$ cat config.mk
export PLATFORM = ihp-sg13g2
export DESIGN_NAME = bufrot_ctrl
export DESIGN_NICKNAME = d
export VERILOG_FILES = /design/src/rtl/bufrot_ctrl.sv
export SDC_FILE = /design/constraint.sdc
export NUM_CORES = 1
export LEC_CHECK = 0
export ABC_AREA = 0
export BUFFER_PORTS_ARGS = -buffer_cell sg13g2_buf_2
export CAP_MARGIN = 10
export CORE_ASPECT_RATIO = 0.75
export CORE_MARGIN = 22
export CORE_UTILIZATION = 45
export CTS_CLUSTER_DIAMETER = 40
export CTS_CLUSTER_SIZE = 4
export DETAILED_ROUTE_END_ITERATION = 12
export GPL_TIMING_DRIVEN = 0
export MAX_ROUTING_LAYER = Metal4
export PLACE_DENSITY_LB_ADDON = 0.2
export SYNTH_ARGS = -nofsm -noshare
export SYNTH_HDL_FRONTEND = slang
export SYNTH_SLANG_ARGS = --single-unit
$ cat constraint.sdc
create_clock -name clk -period 1 [get_ports clk]
set_input_delay 0.15 -clock clk [delete_from_list [all_inputs] [get_ports clk]]
set_output_delay 0.15 -clock clk [all_outputs]
set_load 0.02 [all_outputs]
$ cat src/rtl/bufrot_ctrl.sv
`default_nettype none
// +-----------------------------------------------------------------------------+
// | Module   : bufrot_ctrl                                                      |
// | Purpose  : Rotates ping/pang/pung buffers through snooper, CPU filter and   |
// |            forwarder in strict packet order; tracks per-buffer length.      |
// | Revision : 1.0  initial release                                             |
// +-----------------------------------------------------------------------------+
module bufrot_ctrl #(
    parameter int LEN_WIDTH = 10
) (
    input  logic                 clk,
    input  logic                 rst_n,
    input  logic                 sn_done,
    input  logic [LEN_WIDTH-1:0] sn_len,
    input  logic                 cpu_acc,
    input  logic                 cpu_rej,
    input  logic                 fwd_done,
    output logic [1:0]           sn_sel,
    output logic [1:0]           cpu_sel,
    output logic [1:0]           fwd_sel,
    output logic                 sn_rdy,
    output logic                 cpu_rdy,
    output logic                 fwd_rdy,
    output logic [LEN_WIDTH-1:0] cpu_len,
    output logic [LEN_WIDTH-1:0] fwd_len
);

    typedef enum logic [2:0] {
        ST_EMPTY    = 3'd0,
        ST_SN       = 3'd1,
        ST_CPU_WAIT = 3'd2,
        ST_CPU      = 3'd3,
        ST_FWD_WAIT = 3'd4,
        ST_FWD      = 3'd5
    } buf_state_e;

    localparam logic [1:0] C_PING = 2'b01;

    buf_state_e           bstate_q [3];
    buf_state_e           bstate_d [3];
    logic [LEN_WIDTH-1:0] blen_q   [3];
    logic [LEN_WIDTH-1:0] blen_d   [3];
    logic [2:0]           drop_q, drop_d;
    logic [1:0]           sn_ptr_q, sn_ptr_d, cpu_ptr_q, cpu_ptr_d, fwd_ptr_q, fwd_ptr_d;
    logic [1:0]           sn_sel_q, sn_sel_d, cpu_sel_q, cpu_sel_d, fwd_sel_q, fwd_sel_d;
    logic                 sn_rdy_q, sn_rdy_d, cpu_rdy_q, cpu_rdy_d, fwd_rdy_q, fwd_rdy_d;
    logic [LEN_WIDTH-1:0] cpu_len_q, cpu_len_d, fwd_len_q, fwd_len_d;
    logic                 start_q, start_d;
    logic [1:0]           sn_idx, cpu_idx, fwd_idx;

    function automatic logic [1:0] ptr_next(input logic [1:0] p);
        case (p)
            2'b01:   ptr_next = 2'b10;
            2'b10:   ptr_next = 2'b11;
            default: ptr_next = 2'b01;
        endcase
    endfunction

    // Pointers hold 01..11, so subtracting one gives the buffer array index.
    assign sn_idx  = sn_ptr_q  - 2'd1;
    assign cpu_idx = cpu_ptr_q - 2'd1;
    assign fwd_idx = fwd_ptr_q - 2'd1;

    always_comb begin
        bstate_d  = bstate_q;
        blen_d    = blen_q;
        drop_d    = drop_q;
        sn_ptr_d  = sn_ptr_q;
        cpu_ptr_d = cpu_ptr_q;
        fwd_ptr_d = fwd_ptr_q;
        sn_sel_d  = sn_sel_q;
        cpu_sel_d = cpu_sel_q;
        fwd_sel_d = fwd_sel_q;
        sn_rdy_d  = sn_rdy_q;
        cpu_rdy_d = cpu_rdy_q;
        fwd_rdy_d = fwd_rdy_q;
        cpu_len_d = cpu_len_q;
        fwd_len_d = fwd_len_q;
        start_d   = 1'b1;

        // Snooper: a zero-length packet frees the buffer without advancing.
        if (sn_rdy_q) begin
            if (sn_done) begin
                sn_sel_d = 2'b00;
                sn_rdy_d = 1'b0;
                if (sn_len == '0) begin
                    bstate_d[sn_idx] = ST_EMPTY;
                end else begin
                    bstate_d[sn_idx] = ST_CPU_WAIT;
                    blen_d[sn_idx]   = sn_len;
                    sn_ptr_d         = ptr_next(sn_ptr_q);
                end
            end
        end else if (start_q && bstate_q[sn_idx] == ST_EMPTY) begin
            bstate_d[sn_idx] = ST_SN;
            sn_sel_d         = sn_ptr_q;
            sn_rdy_d         = 1'b1;
        end

        // CPU: reject takes priority over accept.
        if (cpu_rdy_q) begin
            if (cpu_rej || cpu_acc) begin
                bstate_d[cpu_idx] = ST_FWD_WAIT;
                drop_d[cpu_idx]   = cpu_rej;
                cpu_sel_d         = 2'b00;
                cpu_rdy_d         = 1'b0;
                cpu_len_d         = '0;
                cpu_ptr_d         = ptr_next(cpu_ptr_q);
            end
        end else if (start_q && bstate_q[cpu_idx] == ST_CPU_WAIT) begin
            bstate_d[cpu_idx] = ST_CPU;
            cpu_sel_d         = cpu_ptr_q;
            cpu_rdy_d         = 1'b1;
            cpu_len_d         = blen_q[cpu_idx];
        end

        // Forwarder: dropped buffers are retired in place so order is kept.
        if (fwd_rdy_q) begin
            if (fwd_done) begin
                bstate_d[fwd_idx] = ST_EMPTY;
                fwd_sel_d         = 2'b00;
                fwd_rdy_d         = 1'b0;
                fwd_len_d         = '0;
                fwd_ptr_d         = ptr_next(fwd_ptr_q);
            end
        end else if (start_q && bstate_q[fwd_idx] == ST_FWD_WAIT) begin
            if (drop_q[fwd_idx]) begin
                bstate_d[fwd_idx] = ST_EMPTY;
                drop_d[fwd_idx]   = 1'b0;
                fwd_ptr_d         = ptr_next(fwd_ptr_q);
            end else begin
                bstate_d[fwd_idx] = ST_FWD;
                fwd_sel_d         = fwd_ptr_q;
                fwd_rdy_d         = 1'b1;
                fwd_len_d         = blen_q[fwd_idx];
            end
        end
    end

    always_ff @(posedge clk or negedge rst_n) begin
        if (!rst_n) begin
            for (int i = 0; i < 3; i++) begin
                bstate_q[i] <= ST_EMPTY;
                blen_q[i]   <= '0;
            end
            drop_q    <= 3'b000;
            sn_ptr_q  <= C_PING;
            cpu_ptr_q <= C_PING;
            fwd_ptr_q <= C_PING;
            sn_sel_q  <= 2'b00;
            cpu_sel_q <= 2'b00;
            fwd_sel_q <= 2'b00;
            sn_rdy_q  <= 1'b0;
            cpu_rdy_q <= 1'b0;
            fwd_rdy_q <= 1'b0;
            cpu_len_q <= '0;
            fwd_len_q <= '0;
            start_q   <= 1'b0;
        end else begin
            bstate_q  <= bstate_d;
            blen_q    <= blen_d;
            drop_q    <= drop_d;
            sn_ptr_q  <= sn_ptr_d;
            cpu_ptr_q <= cpu_ptr_d;
            fwd_ptr_q <= fwd_ptr_d;
            sn_sel_q  <= sn_sel_d;
            cpu_sel_q <= cpu_sel_d;
            fwd_sel_q <= fwd_sel_d;
            sn_rdy_q  <= sn_rdy_d;
            cpu_rdy_q <= cpu_rdy_d;
            fwd_rdy_q <= fwd_rdy_d;
            cpu_len_q <= cpu_len_d;
            fwd_len_q <= fwd_len_d;
            start_q   <= start_d;
        end
    end

    assign sn_sel  = sn_sel_q;
    assign cpu_sel = cpu_sel_q;
    assign fwd_sel = fwd_sel_q;
    assign sn_rdy  = sn_rdy_q;
    assign cpu_rdy = cpu_rdy_q;
    assign fwd_rdy = fwd_rdy_q;
    assign cpu_len = cpu_len_q;
    assign fwd_len = fwd_len_q;

endmodule
`default_nettype wire
* After elaboration in Yosys (flattened, before gate mapping)
Index checks and enable logic that the tools add are counted.
** Word-level totals
- Output and inout bits :: 29
- Input bits :: 16
- Flip-flop bits (word level) :: 78
** Operators by class
- Reduce and logical (&&, ||, !) cells :: 21
- Magnitude comparators :: 10
- Muxes and demuxes :: 81
- Equality and inequality tests :: 12
- Add/subtract/negate cells :: 3
- Bitwise logic cells :: 25
** Operator list (number)
- 10-bit two-way mux :: 12
- 9-bit two-way mux :: 11
- 3-bit two-way mux :: 14
- 10-bit binary-select mux with 2-bit select :: 2
- 30-bit bitwise mux :: 1
- 2-bit two-way mux :: 14
- 10-bit demux with 2-bit select :: 1
- 6-bit AND :: 3
- 9-bit AND :: 2
- 3-bit binary-select mux with 2-bit select :: 3
- 3-bit demux with 2-bit select :: 3
- 6-bit NOT :: 3
- 9-bit NOT :: 2
- 1-bit two-way mux :: 13
- 6-bit bitwise OR :: 2
- 2-bit case mux with 2 select lines :: 3
- 10-bit logical NOT :: 1
- 3-bit AND :: 3
- 3-bit >= comparator (second input constant) :: 3
- 3-bit by 1-bit < comparator with 1-bit output (second input constant) :: 3
- 2-bit NOT with 3-bit output :: 3
- 3-bit NOT :: 3
- 3-bit bitwise OR :: 3
- 3-bit AND reduction :: 3
- other kinds (18) :: 41

* Depth between registers and ports, before layout
Gate-level depths: netlist of run 1.
- Word-level depth :: 18
- Depth in mapped cells :: 8
- Gate-level depth less buffers :: 5

* Worst setup path after synthesis of run 1
Ideal clock, no wire load.
- Kind :: flip-flop to flip-flop
- Start point :: register fwd_ptr_q[1]
- End point :: register fwd_len_q[3] (netlist: fwd_len[3])
- Setup time :: 127 ps
- Stages on the path, launching flop included :: 9
- Data arrival time :: 959 ps
- Path slack :: -86 ps
- Cells stage by stage :: dfrbpq_1 -> buf_16 -> and2_2 -> a221oi_1 -> nor4_2 -> buf_4 -> buf_8 -> nand2_1 -> o21ai_1
** Between the ends
- Word-level cells in the longest chain between the ends :: 9
- Elaborated cells on any way between the ends :: 18
- Those cells by class :: add/sub: 1; eq/ne: 2; mux: 11; bitwise: 1; reduce/logical: 3
** RTL lines
- from (decl) :: RTL line 44 : logic [1:0] sn_ptr_q, sn_ptr_d, cpu_ptr_q, cpu_ptr_d, fwd_ptr_q, fwd_ptr_d;
- from (signal assigned) :: RTL line 165 : fwd_ptr_q <= fwd_ptr_d;
- 2-bit by 1-bit subtractor with 2-bit output (*) :: RTL line 62 : assign fwd_idx = fwd_ptr_q - 2'd1;
- 2-bit NOT with 3-bit output (implied by the code) :: RTL line 126, 135
- 3-bit binary-select mux with 2-bit select :: RTL line 126 : end else if (start_q && bstate_q[fwd_idx] == ST_FWD_WAIT) begin
- 3-bit two-way mux (implied by the code) (2 in a row) :: RTL line 126
- 3-bit == test :: RTL line 126
- 1-bit logical AND :: RTL line 126
- 2-bit nonzero test (no line)
- 3-bit AND reduction (no line)
- to (signal assigned) :: RTL line 173 : fwd_len_q <= fwd_len_d;
- to (decl) :: RTL line 47 : logic [LEN_WIDTH-1:0] cpu_len_q, cpu_len_d, fwd_len_q, fwd_len_d;
Every way passes the cells marked *; elsewhere a longest branch is shown, timed or not. The select of a mux whose other input is x is not followed.
A chain may end at the register's enable or synchronous reset.

* Worst setup path after layout of run 1
- Start point :: register fwd_ptr_q[1]
- End point :: register fwd_len_q[5] (netlist: fwd_len[5])
The elaborated chain is that of the path after synthesis.

==> impl_metrics.toml, run 1 <==
[die]
die_y_um = 156
taps = 0
die_area_um2 = 30300
die_w_um = 194
coreArea_um2 = 16400
io_pins = 45
start_util_pct = 46.2
row_count = 29

[drt]
drt_iter0_drc = 293
viasPerCell = 6.25
routed_wl_um = 18200
drc = 0
firstDrtPassIters = 4
ant_nets = 0
vias = 3785
routedWlPerCell_um = 30.0

[place]
gp_congestion = 0.602
dp_hpwl_um = 12500
place_ws_ns = -0.544
io_buffers = 44

[logic_synthesis]
synth_compound_area_share_pct = 11.4
synthSimpleGateAreaFrac_pct = 18.2
yosys-top-cells-count = "78 x dfrbpq_1, 56 x mux2_1, 52 x nand2_1"
ys_types = 37
ys_seq_area_share_pct = 50.4
post-synth-top-count-cell = "dfrbpq_1"
ys_top_cells_by_area = "dfrbpq_1 50%, mux2_1 13%, nand2_1 5.0%"
synthXorXnorAreaFrac_pct = 0.191
avgSynthCellArea_um2 = 17.9
synth.largest_area_cell = "dfrbpq_1"
syn_area_um2 = 7580
synthCells = 423
ys.flop_type = "dfrbpq_1"
ys_warn_count = 1
synth-seq-cells = 78
synthMuxAreaShare_pct = 13.7
syn_nets = 439
synth_comb_area_leader = "simple AND/OR/NAND/NOR gates"
yosysTopAreaCellShare_pct = 50.4

[power_and_ir_drop]
cellPowerDensity_nw_per_um2 = 760
power_frac_seq_pct = 52.1
comb_power_share_pct = 1.4
switching_share_pct = 15.3
p_leak_nw = 470
p_clk_share_pct = 46.5
finalPower_mw = 7.89
vdd_drop_max_mv = 6.32
intPower_mw = 6.69
netSwitchingPower_mw = 1.21

[global_route]
grt-ovfl-total = 0
grt_antenna_before_repair = 0
grt_pass1_wl_um = 27300
grt_pass1_vias = 3989
grt_usage_pct = 11.4
grt_max_degree = 17

[timing]
rsz0062_at_grt = "yes"
fin_setup_tns_ns = -5.32
fin_crit_sh_pct = 121
fin_worst_skew_ns = 0.00262
fin_ws_ns = -0.209
final-setup-viol-count = 42
fin_crit_ns = 1.21
maxSlewViolCount = 0
clock.fmax_mhz = 827
drv_fanout = 1
holdWs_ns = 0.0545
hold_viol = 0
tightestPinTransition_ns = 0.260
max_slew_margin_pct = 89.6

[cts]
cts_buffer_depth = 2
clk_pin_slew_ns = 0.03
cts_tree = "done"
clock_sinks = 78
numCtsBuffers = 17
clock_latency_ns = 0.30
h-tree-depth = 4
clockRootBuffer = "buf_8"

[critical_path]
cp_max_fo = 8
required_ns = 1.17
critPathCaptureType = "flip-flop"
rrSetupSlack_ns = -0.21
arrival_ns = 1.38
worstSetupStartpointType = "flip-flop"
path_class = "flip-flop to flip-flop"

[final_layout]
postLayoutCoreUtil_pct = 63.3
diodes = 0
nNetsFinal = 609
syn2layout_area_growth_pct = 37.0
drive_gt1_share_pct = 28.9

[flow_run]
maxCapViolations = 0

[status]
status = "finished with violations"
violations = "fanout limit, setup timing"

[hold_path]
hold_path.class = "input port to flip-flop"
-- stage by stage --
step | area (um2) | instances
after floorplan | 7590 | 423
after global placement | 7990 | 467
after detailed placement | 8220 | 500
after CTS | 10100 | 586
after global routing | 10400 | 606
final | 10400 | 606
-- repair_timing --
item	CTS	global route
gates resized for setup	102	25
hold buffers	0	0
setup buffers	60	26
hold endpoints to repair	0	0
setup endpoints to repair	76	70
pin swaps	30	20
-- state kept, by name, summed over array words and instances (netlist names) --
name / flops
cpu_ptr_q: 2
fwd_rdy: 1
bstate_q: 9
cpu_rdy: 1
fwd_sel: 2
fwd_len: 10
blen_q: 30
sn_sel: 2
drop_q: 3
sn_ptr_q: 2
cpu_sel: 2
start_q: 1
cpu_len: 10
sn_rdy: 1
fwd_ptr_q: 2
-- critical path: stages (launching register included) --
cell,delay (ns)
dfrbpq_2,0.22
mux2_2,0.20
a21o_1,0.12
nor4_2,0.13
buf_4,0.15
buf_8,0.08
buf_16,0.07
nand2_2,0.04
o21ai_1,0.04
-- logic make-up after synthesis --
logic type / count (synthesis)
flops: 78
xor+xnor: 1
compound gates: 85
other cells: 1
mux: 57
buf+inv: 43
simple gates: 158
-- layout by cell type, fill, tap and decap left out, types with 2 or more instances in the layout --
cell type,n
and2_1,25
a21o_1,8
buf_4,6
nand4_1,3
nand2b_1,12
nor4_1,3
and2_2,5
inv_1,13
a21oi_1,17
buf_16,24
dfrbpq_1,68
nor2_1,18
mux2_1,56
a221oi_1,4
nor2b_1,3
buf_8,25
a22oi_1,17
nand2_1,40
nand3b_1,2
nor3_2,5
buf_2,62
nand3_1,11
nor2_2,6
buf_1,93
a21oi_2,7
nand2_2,13
dfrbpq_2,10
nor2b_2,4
o21ai_1,32
nor4_2,3
-- power by group through the flow --
| stage | Combinational (mW) | Clock (mW) | Sequential (mW) |
|---|---|---|---|
| 4_1_cts | 0.107 | 3.69 | 4.11 |
| 5_1_grt | 0.123 | 3.83 | 4.11 |
| 2_1_floorplan | 0.0123 | 0 | 4.14 |
| 3_5_place_dp | 0.105 | 0 | 4.14 |
| 6_report | 0.112 | 3.67 | 4.11 |
| 3_3_place_gp | 0.0885 | 0 | 4.15 |
-- per-layer routing --
layer | global-route usage [%] | up-vias | wire length [um]
Metal4 | 0.195 | 0 | 828
Metal5 | - | - | 0
Metal3 | 14.1 | 128 | 8730
Metal1 | - | 1885 | -
Metal2 | 19.0 | 1772 | 8650
-- cell type report --
cell class / instances / area (um2)
Buffer: 25 / 392
Clock buffer: 30 / 844
Clock inverter: 2 / 10.9
Fill cell: 795 / 6030
Inverter: 14 / 96.2
Multi-Input combinational cell: 301 / 3430
Sequential cell: 78 / 3840
Tie cell: 1 / 7.26
Timing Repair Buffer: 155 / 1770
-- path summary, 6_finish.rpt --
kind | startpoint | to | depth (start not counted)
worst min register to register | drop_q[2] | drop_q[2] | 2
worst max register to register | fwd_ptr_q[1] | fwd_len[5] | 8
worst min-delay path | fwd_done | fwd_rdy | 3
max in group asynchronous | rst_n | sn_rdy | 4
worst max-delay path | fwd_ptr_q[1] | fwd_len[5] | 8
min in group asynchronous | rst_n | blen_q[9] | 3
(Power assumes the default switching activity.)
==> inputs of run 2 (changes only) <==
Settings changed: BUFFER_PORTS_ARGS -buffer_cell sg13g2_buf_2 to -buffer_cell sg13g2_buf_1.
Clock period 1 ns to 1.05 ns, I/O delays scaled along.
==> run 2 against run 1 <==
Non-clock buffer count fell by 18. The flow still finishes with violations (fanout limit, setup timing). Worst setup slack improved by 0.035 ns. Clock skew rose by 0.0021 ns. Critical endpoint unchanged. Register-to-register slack gained 0.03 ns.
==> impl_metrics.toml, run 2 (synthesis gave the netlist of run 1 again) <==
[power_and_ir_drop]
vdd_drop_max_mv = 14.4
p_leak_nw = 480
cellPowerDensity_nw_per_um2 = 744

[critical_path]
cp_cell_sequence = "buf_16 -> buf_16 -> and3_1 -> a21o_1 -> nor4_2 -> buf_4 -> buf_8 -> buf_16 -> nand2_1 -> o21ai_1"
path_class = "flip-flop to flip-flop"
worstSetupStartpointType = "flip-flop"
path_common_cell = "buf_16"
critPathSlowestCell = "dfrbpq_2"
required_ns = 1.22
cp_max_fo = 8
critPathCaptureType = "flip-flop"
arrival_ns = 1.39
slowest_delay_ns = 0.22
rrSetupSlack_ns = -0.17

[place]
gp_congestion = 0.601
dp_hpwl_um = 12400
dp.cells = 500
place_area_um2 = 8140
io_buffers = 44

[final_layout]
largest_register_ffs = 30
final_common_cell = "buf_1"
diodes = 0
drive_gt1_share_pct = 21.4
finalInstanceArea_um2 = 10100
instances_no_fill = 588
final_cell_mix = "120 x buf_1, 66 x dfrbpq_1, 56 x mux2_1"
syn2layout_area_growth_pct = 32.6
regMostFlops = "blen_q"
nNetsFinal = 591

[hold_path]
hold_path.class = "input port to flip-flop"

[die]
die_w_um = 194
coreArea_um2 = 16400
io_pins = 45
row_count = 29
die_area_um2 = 30300
taps = 0
die_y_um = 156
start_util_pct = 46.2

[timing]
tightestPinTransition_ns = 0.285
drv_fanout = 1
fin_crit_ns = 1.22
hold_viol = 0
maxSlewViolCount = 0
fin_ws_ns = -0.175
fin_worst_skew_ns = 0.00471
final-setup-viol-count = 37
rsz0062_at_grt = "yes"
max_slew_margin_pct = 88.6
clock.fmax_mhz = 816
fin_crit_sh_pct = 117

[drt]
drt_iter0_drc = 244
drc = 0
viasPerCell = 6.15
ant_nets = 0
routed_wl_um = 18000
routedWlPerCell_um = 30.6
vias = 3616
firstDrtPassIters = 4

[global_route]
grt_antenna_before_repair = 0
grt_max_degree = 17
grt-ovfl-total = 0
grt_usage_pct = 11.1
grt_pass1_vias = 3870
grt_pass1_wl_um = 26500

[cts]
clk_pin_slew_ns = 0.03
numCtsBuffers = 17
cts.hold.buffers_added = 0
cts_tree = "done"
clock_latency_ns = 0.30
clock_sinks = 78
h-tree-depth = 4
clockRootBuffer = "buf_8"
cts_buffer_depth = 2

[status]
violations = "fanout limit, setup timing"
status = "finished with violations"

[flow_run]
maxCapViolations = 0
## run 2: cell types whose count changed in the layout (fill, tap and decap cells not counted), moves of 4 or more
cell     before  now
nand2_2      13    9
buf_1        93  120
nand2_1      40   44
buf_2        62   21
## run 2: worst max-delay path: cells and delay by family (launching register included)
| family | cells | cell delay [ns] |
|---|---|---|
| AND/OR/NAND/NOR | 3 | 0.26 |
| buffers and inverters | 5 | 0.46 |
| flip-flops | 1 | 0.22 |
| AO/OA/AOI/OAI | 2 | 0.16 |
## run 2: repair_timing
action | in CTS | in global routing
resized for setup | 83 | 28
setup endpoints to repair | 75 | 70
setup buffers | 42 | 22
pin swaps | 23 | 17
## run 2: path summary, 6_finish.rpt
path | startpoint | end | cells past startpoint
setup / recovery | fwd_ptr_q[1] | fwd_len[5] | 10
hold / removal | fwd_done | fwd_rdy | 3
setup reg to reg | fwd_ptr_q[1] | fwd_len[5] | 10
hold reg to reg | fwd_sel[1] | fwd_sel[1] | 2
max in group asynchronous | rst_n | sn_rdy | 4
min in group asynchronous | rst_n | sn_sel[0] | 2
## run 2: metal layers
metal / wire length (um) / vias up / track usage, %
Metal4: 681 / 0 / 0.375
Metal5: 0 / - / -
Metal3: 8380 / 113 / 13.7
Metal2: 8930 / 1662 / 18.4
Metal1: - / 1841 / -
## run 2: through the flow
stage / power (mW) / setup TNS, ns / hold slack [ns] / setup WS (ns) / util (%)
2_1_floorplan: 3.96 / 0 / 0.255 / 0.00645 / -
3_3_place_gp: 4.04 / -102.94 / 0.277 / -1.23 / 48.2
3_5_place_dp: 4.04 / -25.93 / 0.284 / -0.499 / 49.6
4_1_cts: 7.50 / -3.42 / 0.0586 / -0.175 / 59.7
5_1_grt: 7.65 / -6.05 / 0.0704 / -0.236 / 61.3
6_report: 7.48 / -3.85 / 0.0745 / -0.175 / 61.3
## run 2: report_power, final
group          internal [mW]  total (mW)  switching, mW
sequential              3.91        3.92        0.00287
clock                   2.42        3.46           1.04
combinational         0.0250      0.0997         0.0747
total                   6.36        7.48           1.12
## run 2: final cells by class
cell class / count / area (um2)
plain buffers: 25 / 359
clock buffers: 30 / 844
clock inverters: 2 / 10.9
fillers: 836 / 6360
inverters: 14 / 98.0
multi-input cells: 301 / 3410
flip-flops and latches: 78 / 3840
tie cells: 1 / 7.26
repair buffers: 137 / 1490
